$ cat config.mk
export PLATFORM = ihp-sg13g2
export DESIGN_NAME = pcm_level_meter_flat
export DESIGN_NICKNAME = d
export VERILOG_FILES = /design/src/rtl/audio_pkg.sv /design/src/rtl/pcm_level_meter_if.sv /design/src/rtl/pcm_log2_bin.sv /design/src/rtl/pcm_level_meter.sv /design/src/flat_wrapper.sv
export SDC_FILE = /design/constraint.sdc
export NUM_CORES = 1
export LEC_CHECK = 0
export BUFFER_PORTS_ARGS = -buffer_cell sg13g2_buf_2
export CAP_MARGIN = 20
export CORE_UTILIZATION = 55
export CTS_CLUSTER_DIAMETER = 150
export DETAILED_ROUTE_END_ITERATION = 6
export HOLD_SLACK_MARGIN = 0.03
export PLACE_DENSITY = 0.83
export SLEW_MARGIN = 20
export SYNTH_ARGS = -nofsm -noshare
export SYNTH_HDL_FRONTEND = slang
export SYNTH_SLANG_ARGS = --single-unit
$ cat constraint.sdc
create_clock -name clk -period 1.75 [get_ports clk]
set_input_delay 0.175 -clock clk [delete_from_list [all_inputs] [get_ports clk]]
set_output_delay 0.175 -clock clk [all_outputs]
set_load 0.005 [all_outputs]
$ cat src/rtl/audio_pkg.sv
// Shared audio types and helpers for the PCM monitor path.
//   PCM_W / MAG_W : sample and magnitude widths
//   pcm_t / mag_t : signed PCM sample, unsigned magnitude
//   pcm_abs()     : saturating absolute value (-32768 maps to 32767)
package audio_pkg;

    localparam int PCM_W = 16;
    localparam int MAG_W = 15;

    typedef logic signed [PCM_W-1:0] pcm_t;
    typedef logic        [MAG_W-1:0] mag_t;

    function automatic mag_t pcm_abs(input pcm_t x);
        logic [PCM_W-1:0] neg;
        neg = -x;
        if (x == pcm_t'({1'b1, {(PCM_W-1){1'b0}}}))
            return '1;
        else if (x[PCM_W-1])
            return neg[MAG_W-1:0];
        else
            return x[MAG_W-1:0];
    endfunction

endpackage

$ cat src/rtl/pcm_level_meter_if.sv
// PCM sample stream: one-cycle strobe per sample, no backpressure.
//   tdata_pcm  : signed PCM sample
//   tvalid_pcm : sample strobe
//   master drives the stream, slave consumes it.
interface pcm_level_meter_if;
    import audio_pkg::*;

    pcm_t tdata_pcm;
    logic tvalid_pcm;

    modport master (output tdata_pcm, output tvalid_pcm);
    modport slave  (input  tdata_pcm, input  tvalid_pcm);

endinterface

$ cat src/rtl/pcm_log2_bin.sv
// Combinational MSB priority encoder for the bar graph.
//   x   : magnitude
//   bin : 0 when x==0, otherwise index of the MSB plus one (0..15)
module pcm_log2_bin
    import audio_pkg::*;
(
    input  mag_t       x,
    output logic [3:0] bin
);

    always_comb begin
        bin = '0;
        for (int i = 0; i < MAG_W; i++) begin
            if (x[i]) bin = 4'(i + 1);
        end
    end

endmodule

$ cat src/rtl/pcm_level_meter.sv
// PCM level meter: fast-attack/slow-decay envelope, held peak, log2 bar
// graph with peak dot and a clip indicator. Pure monitor, no backpressure.
//   clk      : system clock
//   arstn    : asynchronous active-low reset
//   pcm      : sample stream (slave side)
//   level    : current envelope magnitude (valid two cycles after a sample)
//   led      : bar graph plus peak dot (valid three cycles after a sample)
//   clip_led : lit while the clip hold counter is running
module pcm_level_meter
    import audio_pkg::*;
#(
    parameter int LEDS         = 16,
    parameter int DECAY_EVERY  = 64,
    parameter int DECAY_SHIFT  = 3,
    parameter int HOLD_SAMPLES = 4096,
    parameter int CLIP_THRESH  = 32000,
    parameter int CLIP_HOLD    = 8192
) (
    input  logic                 clk,
    input  logic                 arstn,
    pcm_level_meter_if.slave     pcm,
    output logic [MAG_W-1:0]     level,
    output logic [LEDS-1:0]      led,
    output logic                 clip_led
);

    localparam int DW = $clog2(DECAY_EVERY);
    localparam int HW = $clog2(HOLD_SAMPLES);
    localparam int CW = $clog2(CLIP_HOLD);

    // stage 1
    mag_t mag;
    logic v1;

    // stage 2 state
    mag_t          env;
    mag_t          peak;
    logic [DW-1:0] decay_cnt;
    logic [HW-1:0] hold_cnt;
    logic [CW-1:0] clip_cnt;

    mag_t          env_nxt;
    mag_t          peak_nxt;
    mag_t          step;
    logic [DW-1:0] decay_cnt_nxt;
    logic [HW-1:0] hold_cnt_nxt;
    logic [CW-1:0] clip_cnt_nxt;

    logic [3:0]      bin_env;
    logic [3:0]      bin_peak;
    logic [LEDS-1:0] led_nxt;

    always_ff @(posedge clk or negedge arstn) begin
        if (!arstn) begin
            mag <= '0;
            v1  <= 1'b0;
        end else begin
            v1 <= pcm.tvalid_pcm;
            if (pcm.tvalid_pcm) mag <= pcm_abs(pcm.tdata_pcm);
        end
    end

    always_comb begin
        env_nxt       = env;
        peak_nxt      = peak;
        decay_cnt_nxt = decay_cnt;
        hold_cnt_nxt  = hold_cnt;
        clip_cnt_nxt  = clip_cnt;
        // Small envelopes would otherwise shift to a zero step and stall.
        step = env >> DECAY_SHIFT;
        if (step == '0 && env != '0) step = mag_t'(1);

        if (v1) begin
            if (mag > env) begin
                env_nxt       = mag;
                decay_cnt_nxt = '0;
            end else if (decay_cnt == DW'(DECAY_EVERY - 1)) begin
                env_nxt       = env - step;
                decay_cnt_nxt = '0;
            end else begin
                decay_cnt_nxt = decay_cnt + 1'b1;
            end

            // Fall-back uses the envelope as it stood before this sample.
            if (mag >= peak) begin
                peak_nxt     = mag;
                hold_cnt_nxt = '0;
            end else if (hold_cnt == HW'(HOLD_SAMPLES - 1)) begin
                peak_nxt = env;
            end else begin
                hold_cnt_nxt = hold_cnt + 1'b1;
            end

            if (32'(mag) >= CLIP_THRESH)
                clip_cnt_nxt = CW'(CLIP_HOLD - 1);
            else if (clip_cnt != '0)
                clip_cnt_nxt = clip_cnt - 1'b1;
        end
    end

    always_ff @(posedge clk or negedge arstn) begin
        if (!arstn) begin
            env       <= '0;
            peak      <= '0;
            decay_cnt <= '0;
            hold_cnt  <= '0;
            clip_cnt  <= '0;
        end else begin
            env       <= env_nxt;
            peak      <= peak_nxt;
            decay_cnt <= decay_cnt_nxt;
            hold_cnt  <= hold_cnt_nxt;
            clip_cnt  <= clip_cnt_nxt;
        end
    end

    assign level = env;

    pcm_log2_bin u_bin_env  (.x(env),  .bin(bin_env));
    pcm_log2_bin u_bin_peak (.x(peak), .bin(bin_peak));

    always_comb begin
        led_nxt = '0;
        for (int i = 0; i < LEDS; i++) begin
            led_nxt[i] = (5'(i) < {1'b0, bin_env}) ||
                         (bin_peak != '0 && {1'b0, bin_peak} == 5'(i + 1));
        end
    end

    // State only moves on samples, so refreshing every cycle still holds
    // the outputs steady between samples.
    always_ff @(posedge clk or negedge arstn) begin
        if (!arstn) begin
            led      <= '0;
            clip_led <= 1'b0;
        end else begin
            led      <= led_nxt;
            clip_led <= (clip_cnt != '0);
        end
    end

endmodule

$ cat src/flat_wrapper.sv
// flat-port wrapper written by rule: the top's interface ports become plain ports
module pcm_level_meter_flat import audio_pkg::*;
#(
    parameter int LEDS         = 16,
    parameter int DECAY_EVERY  = 64,
    parameter int DECAY_SHIFT  = 3,
    parameter int HOLD_SAMPLES = 4096,
    parameter int CLIP_THRESH  = 32000,
    parameter int CLIP_HOLD    = 8192
)
  (clk, arstn, level, led, clip_led, pcm_tdata_pcm, pcm_tvalid_pcm);
  pcm_level_meter_if pcm_i ();
  input  logic clk;
  input  logic arstn;
  output logic [MAG_W-1:0] level;
  output logic [LEDS-1:0] led;
  output logic clip_led;
  input wire logic [$bits(pcm_i.tdata_pcm)-1:0] pcm_tdata_pcm;
  input wire logic [$bits(pcm_i.tvalid_pcm)-1:0] pcm_tvalid_pcm;
  assign pcm_i.tdata_pcm = pcm_tdata_pcm;
  assign pcm_i.tvalid_pcm = pcm_tvalid_pcm;
  pcm_level_meter #(.LEDS(LEDS), .DECAY_EVERY(DECAY_EVERY), .DECAY_SHIFT(DECAY_SHIFT), .HOLD_SAMPLES(HOLD_SAMPLES), .CLIP_THRESH(CLIP_THRESH), .CLIP_HOLD(CLIP_HOLD)) u_core (.clk(clk), .arstn(arstn), .pcm(pcm_i), .level(level), .led(led), .clip_led(clip_led));
endmodule
==> results.ini, run 1 <==
[placed_design]
dp_cells=944
place.gp.congestion=0.527
port_buffers=49
dpl.hpwl_um=18100
dpl_cell_area_um2=12400

[pwr]
p_per_area_nw_per_um2=713
leakage_nw=492
total_power_mw=9.87
ir_drop_uv=19900

[routing]
drt_pass1_iterations=4
drt_iter0_drc=507
drc_errors=0
vias_per_cell=6.63
postRouteAntennaNets=0
wl_per_cell_um=24.8
wl_um=24800
vias=6629

[synthesis]
ys.flop_type=dfrbpq_1
synth-seq-cells=93
syn-num-nets=845
yosys_warnings=1
avgSynthCellArea_um2=13.8
syn_inst=826
yosysSeqAreaShare_pct=40.0
syn_area_um2=11400
synth.distinct_cells=33

[die]
well_tap_count=0
start_util_pct=56.7
die_y_um=179
dieWidth_um=179
rows=37
core_um2=20100
io_pins=51
die_area_um2=32000

[cts]
cts_tree=built
cts_root_buf=buf_8
cts_buffer_depth=2
h-tree-depth=4
clk_latency_ns=0.30
path_clk_slew_ns=0.03
clkSinkCount=93
numCtsBuffers=17

[worst_setup_path]
path_class=register to register
worst_ep_required_time_ns=1.93
start_kind=register
crit_fanout=5
endpoint_kind=register
cp_data_arrival_time_ns=1.97

[run_status]
violations=max-fanout violations, negative setup slack
status=finished, violations left

[layout]
num-nets-final=1006
antenna_cells=0
drive_above_1_share_pct=15.6
area_growth_pct=21.6
final_area_um2=13800
fin_cells=1000

[sta]
max_freq_ghz=0.559
tightest_slew_ns=0.409
setup_viol=4
grt_setup_unrepaired=true
maxSlewViolCount=0
skew_ns=0.00847
fin_crit_ns=1.79
drv_fanout=1
finalHoldViolCount=0
period_share_pct=102
relSlewSlack_pct=83.7
timing.final.ws_setup_ns=-0.0384

[grt]
grt_overflow=0
antenna_found_initial=0
grt_pass1_vias=6189
grt_max_degree=17
grt_pass1_wl_um=37700
grt_usage_pct=9.93

[worst_hold_path]
min_path_type=primary input to register

[flow_run]
drv_cap=0

## cell usage in the layout, fill, tap and decap left out, drive strengths merged, types with 5 or more instances in the layout
cell type,n
nand3,30
and2,11
or3,5
inv,64
nor4,32
nand3b,5
a21oi,39
a221oi,30
xor2,13
or2,9
buf,238
nand4,9
nor2,66
or4,6
a22oi,34
a21o,20
o21ai,98
nor2b,26
nand2b,26
nand2,79
mux2,5
nor3,32
xnor2,22
dfrbpq,93
## sequential cells by signal, summed over array words and instances (netlist names)
signal            count
u_core.level         15
u_core.clip_cnt      13
u_core.v1             1
u_core.peak          15
u_core.hold_cnt      12
u_core.clip_led       1
u_core.decay_cnt      6
u_core.mag           15
u_core.led           15
## worst max-delay path: stages (launching register included)
cell and delay (ns):
dfrbpq_1 0.18, or4_1 0.25, nor4_2 0.14, a221oi_1 0.16, nor3_2 0.20, buf_2 0.13, a221oi_1 0.04, o21ai_1 0.12
nand3_1 0.19, buf_2 0.13, nor3_2 0.07, o21ai_1 0.08
## repair_timing
action	4_1_cts	5_1_grt
setup buffers	0	23
resized for setup	3	75
pin swaps	0	32
hold buffers	1	0
hold endpoints to repair	1	0
setup endpoints to repair	16	44
## per-layer routing
layer	up-vias	routed length [µm]	share of wire [%]	GRT usage, %
Metal5	-	10	0.040	0
Metal2	3027	11700	47	24.3
Metal4	2	1880	7.6	0
Metal3	309	11200	45	16.2
Metal1	3291	-	-	-
## path summary, 6_finish.rpt
kind | from | end | slack (ns) | cells after the start
max | u_core.level[14] | u_core.level[14] | -0.04 | 11
min | pcm_tdata_pcm[0] | u_core.mag[0] | 0.07 | 3
max reg2reg | u_core.level[14] | u_core.level[14] | -0.04 | 11
min reg2reg | u_core.decay_cnt[4] | u_core.decay_cnt[4] | 0.30 | 1
max in group asynchronous | arstn | u_core.clip_cnt[11] | 1.12 | 3
min in group asynchronous | arstn | u_core.v1 | 0.13 | 1
## cell type report
cell class,count,area (µm²)
Multi-Input combinational cell,603,6170
Sequential cell,93,4580
Timing Repair Buffer,210,1890
Clock inverter,3,16.3
Inverter,61,341
Fill cell,906,6230
Clock buffer,29,836
Tie cell,1,7.26
## power by group
group | internal (mW) | switching [mW] | total, mW
combinational | 1.63 | 2.14 | 3.77
clock | 1.45 | 0.685 | 2.14
sequential | 3.60 | 0.377 | 3.97
total | 6.68 | 3.20 | 9.87
## through the flow
| step | hold WS, ns | TNS [ns] | utilization, % | worst slack, ns |
|---|---|---|---|---|
| after floorplan | 0.207 | -0.0504 | - | -0.0346 |
| after global placement | 0.282 | -0.00542 | 61.6 | -0.00542 |
| after detailed placement | 0.285 | -0.323 | 61.6 | -0.0699 |
| after CTS | 0.0574 | 0 | 65.9 | 0.00416 |
| after global routing | 0.0596 | -1.77 | 69.0 | -0.142 |
| final | 0.0728 | -0.117 | 69.0 | -0.0384 |
## synthesized netlist by cell type (3+ instances only)
library cell,number,area share (%)
xor2_1,13,1.7
buf_1,65,4.1
mux2_1,5,0.80
or3_1,5,0.56
or2_1,9,0.72
nor4_1,30,2.9
a22oi_1,34,3.2
a21o_1,20,2.2
a21oi_1,39,3.1
a221oi_1,30,3.8
inv_1,61,2.9
and4_1,3,0.38
nand3b_1,5,0.56
and2_1,11,0.88
dfrbpq_1,93,40
xnor2_1,22,2.8
nor2b_1,26,2.1
o21ai_1,98,7.8
nand3_1,30,2.4
nand4_1,9,0.86
nand2b_1,26,2.1
nor2_1,65,4.1
nor3_1,31,2.5
or4_1,6,0.77
and3_1,3,0.33
nand2_1,79,5.0
## kinds of logic (layout without fill, tap and decap cells)
logic type	Yosys count	after routing	share of synthesized area [%]
AOI/OAI and AO/OA	221	221	20.2
xor gates and xnor gates	35	35	4.46
buffers and inverters	129	303	7.67
DFF	93	93	40.0
muxes	5	5	0.797
other	1	1	0.0638
and+or+nand+nor	342	342	26.7
Power figures use the tool's default switching activity.
==> run 2, diff against run 1 <==
ABC_AREA = 1   (was unset)
PLACE_DENSITY = 0.84   (was 0.83)
==> run 2 against run 1 <==
Net effect:
- the run still ends with max-fanout violations, negative setup slack unresolved
- clock skew fell by 0.0021 ns
- maximum frequency is 16% lower
- register-to-register slack lost 0.33 ns
- sequential share of layout area is 0.74 points lower
- critical endpoint is now u_core.led[12]
==> results.ini, run 2 <==
[worst_setup_path]
critPathCapture=u_core.led[12]  ; was u_core.level[14]
timing.rr.start=u_core.level[14]  ; unchanged
crit_fanout=4  ; was 5
endpoint_kind=register  ; unchanged
worst_ep_required_time_ns=1.97  ; was 1.93 ns
rr_worst_depth=24  ; was 11
reg2reg_slack_ns=-0.37  ; was -0.04 ns
r2r-end=u_core.led[12]  ; was u_core.level[14]
cp_data_arrival_time_ns=2.33  ; was 1.97 ns
crit_start=u_core.level[14]  ; unchanged
path_class=register to register  ; unchanged
start_kind=register  ; unchanged

[layout]
final_area_um2=14200  ; was 13,800 µm²
area_growth_pct=35.9  ; was 21.6%
seq_area_um2=4580  ; about the same
final_common_cell=buf_1  ; unchanged
drive_above_1_share_pct=24.5  ; was 15.6%
num-nets-final=1113  ; was 1,006
multi_input_area_um2=5200  ; was 6170 µm²
fill_cells=738  ; was 906
mostFrequentLayoutCells=buf_1 (243), nand2_1 (91), inv_1 (82)  ; was buf_1 (132), o21ai_1 (98), dfrbpq_1 (80)
final_core_util_pct=75.8  ; was 69.0%
antenna_cells=0  ; unchanged

[synthesis]
synth-seq-cells=93  ; unchanged
synth_top_cell_by_area=dfrbpq_1  ; unchanged
synth.distinct_cells=33  ; unchanged
synthTopCellsByCount=nand2_1 (127), dfrbpq_1 (93), inv_1 (92)  ; was o21ai_1 (98), dfrbpq_1 (93), nand2_1 (79)
synth_top_area_share_pct=43.8  ; was 40.0%
yosysMostFrequentCell=nand2_1  ; was o21ai_1
syn-num-nets=785  ; was 845
avgSynthCellArea_um2=13.6  ; was 13.8 µm²
ys_top_cells_by_area=dfrbpq_1 (44%), nand2_1 (8.9%), o21ai_1 (7.1%), nor2_1 (5.8%), a21oi_1 (4.9%)  ; was dfrbpq_1 (40%), o21ai_1 (7.8%), nand2_1 (5.0%), buf_1 (4.1%), nor2_1 (4.1%)
syn_area_um2=10400  ; was 11,400 µm²
syn_inst=766  ; was 826
yosys_warnings=1  ; unchanged
ys.flop_type=dfrbpq_1  ; unchanged
yosysSeqAreaShare_pct=43.8  ; was 40.0%

[placed_design]
dpl_cell_area_um2=11900  ; was 12,400 µm²
port_buffers=49  ; unchanged
dpl.hpwl_um=16600  ; was 18,100 µm
place.gp.congestion=0.526  ; was 0.527

[routing]
wl_um=29400  ; was 24,800 µm
drt_iter0_drc=722  ; was 507
drt_pass1_iterations=5  ; was 4
vias=7055  ; was 6,629
wl_per_cell_um=26.6  ; was 24.8 µm
drc_errors=0  ; unchanged
vias_per_cell=6.37  ; was 6.63
postRouteAntennaNets=0  ; unchanged

[run_status]
violations=max-fanout violations, negative setup slack  ; unchanged
status=finished, violations left  ; unchanged

[die]
rows=36  ; was 37
io_pins=51  ; unchanged
core_um2=18700  ; was 20,100 µm²
well_tap_count=0  ; unchanged
die_area_um2=29800  ; was 32,000 µm²
start_util_pct=55.7  ; was 56.7%
die_y_um=173  ; was 179 µm
dieWidth_um=173  ; was 179 µm

[grt]
grt_pass1_vias=5972  ; was 6,189
grt_usage_pct=10.9  ; was 9.93%
grt_pass1_wl_um=37200  ; was 37,700 µm
grt_overflow=0  ; unchanged
grt_max_degree=17  ; unchanged
antenna_found_initial=0  ; unchanged

[cts]
numCtsBuffers=17  ; unchanged
path_clk_slew_ns=0.04  ; was 0.03 ns
cts_tree=built  ; unchanged
cts_root_buf=buf_4  ; was buf_8
clk_latency_ns=0.34  ; was 0.30 ns
h-tree-depth=4  ; unchanged
cts_buffer_depth=2  ; unchanged
clkSinkCount=93  ; unchanged

[pwr]
ir_drop_uv=15300  ; was 19,900 µV
total_power_mw=11.3  ; was 9.87 mW
intPower_mw=7.05  ; was 6.68 mW
combPwrFrac_pct=52.6  ; was 38.1%
p_switching_mw=4.26  ; was 3.20 mW
pwr-share-seq_pct=35.5  ; was 40.2%
p_per_area_nw_per_um2=799  ; was 713 nW/µm²
leakage_nw=409  ; was 492 nW
clockPowerShare_pct=11.9  ; was 21.6%
switching_share_pct=37.6  ; was 32.4%

[sta]
relSlewSlack_pct=90.3  ; was 83.7%
timing.hold.ws_ns=0.0513  ; was 0.0728 ns
tightest_slew_ns=0.243  ; was 0.409 ns
drv_fanout=1  ; unchanged
max_freq_ghz=0.472  ; was 0.559 GHz
fin_crit_ns=2.12  ; was 1.79 ns
fin_setup_tns_ns=-7.32  ; was -0.117 ns
period_share_pct=121  ; was 102%
grt_setup_unrepaired=true  ; unchanged
timing.final.ws_setup_ns=-0.367  ; was -0.0384 ns
skew_ns=0.00635  ; was 0.00847 ns
finalHoldViolCount=0  ; unchanged
maxSlewViolCount=0  ; unchanged
setup_viol=46  ; was 4

[worst_hold_path]
min_path_type=primary input to register  ; unchanged

[flow_run]
drv_cap=0  ; unchanged

## run 2: cell count changes after synthesis, sizes merged, moves of 17 or more
cell and change:
nand2 +67, inv +47, buf -38, nor4 -28
nor2 +25, a221oi -23, nor2b -19, a21oi +18
nand2b -17, o21ai -17
## run 2: metrics by stage
stage	worst slack, ns	cells
3_3_place_gp	-0.00573	955
5_1_grt	-0.491	1107
4_1_cts	-0.0729	1071
3_5_place_dp	-0.0835	955
6_report	-0.367	1107
2_1_floorplan	-0.0259	766
## run 2: kinds of logic after synthesis
kind of cell           count (synthesis)  share of synthesized area (%)
AND/OR/NAND/NOR                      321                           25.5
AO/OA/AOI/OAI                        188                           17.6
buffers and inverters                138                           9.57
flip-flops                            93                           43.8
other                                  1                         0.0697
XOR/XNOR                              25                           3.49
## run 2: power groups by stage
stage                     Clock [mW]  Sequential (mW)  Combinational (mW)
after floorplan                    0             3.92                2.67
after global placement             0             3.94                3.92
after detailed placement           0             3.96                4.01
after CTS                       1.34             3.95                4.51
after global routing            1.45             4.05                6.36
final                           1.35             4.01                5.95
## run 2: per-layer routing
layer / track usage [%] / routed length [µm] / share of wire [%]
Metal4: 0.814 / 4350 / 15
Metal3: 16.4 / 11200 / 38
Metal5: 0.121 / 211 / 0.72
Metal2: 27.6 / 13600 / 46
## run 2: worst min-delay path by stage
stage | start | to | depth (start not counted)
after detailed placement | u_core.hold_cnt[10] | u_core.hold_cnt[10] | 2
after global placement | u_core.hold_cnt[3] | u_core.hold_cnt[3] | 2
final | pcm_tdata_pcm[7] | u_core.mag[7] | 3
after global routing | pcm_tdata_pcm[7] | u_core.mag[7] | 3
after floorplan | pcm_tvalid_pcm | u_core.v1 | 0
after CTS | pcm_tdata_pcm[12] | u_core.mag[12] | 3
## run 2: critical path: stages, from the launching register on
cell      delay (ns)
dfrbpq_2        0.20
nor2_2          0.12
buf_1           0.10
buf_1           0.07
buf_1           0.08
buf_1           0.08
buf_1           0.07
buf_1           0.07
buf_1           0.06
buf_1           0.06
buf_1           0.06
buf_1           0.07
buf_1           0.06
buf_1           0.06
buf_1           0.08
buf_1           0.09
buf_1           0.07
buf_1           0.08
buf_1           0.08
buf_1           0.07
buf_1           0.07
buf_1           0.07
buf_1           0.07
buf_2           0.08
nand3_1         0.07
## run 2: repair_timing
item	in CTS	in global routing
hold endpoints to repair	3	0
pin swaps	16	37
setup buffers	82	57
resized for setup	26	136
hold buffers	3	0
setup endpoints to repair	42	63
## run 2: layout make-up
cell class	count	area share (%)
Multi-Input combinational cell	534	36.7
Inverter	108	4.81
Sequential cell	93	32.3
Clock buffer	29	3.38
Timing Repair Buffer	339	22.6
Clock inverter	3	0.115
Tie cell	1	0.0513
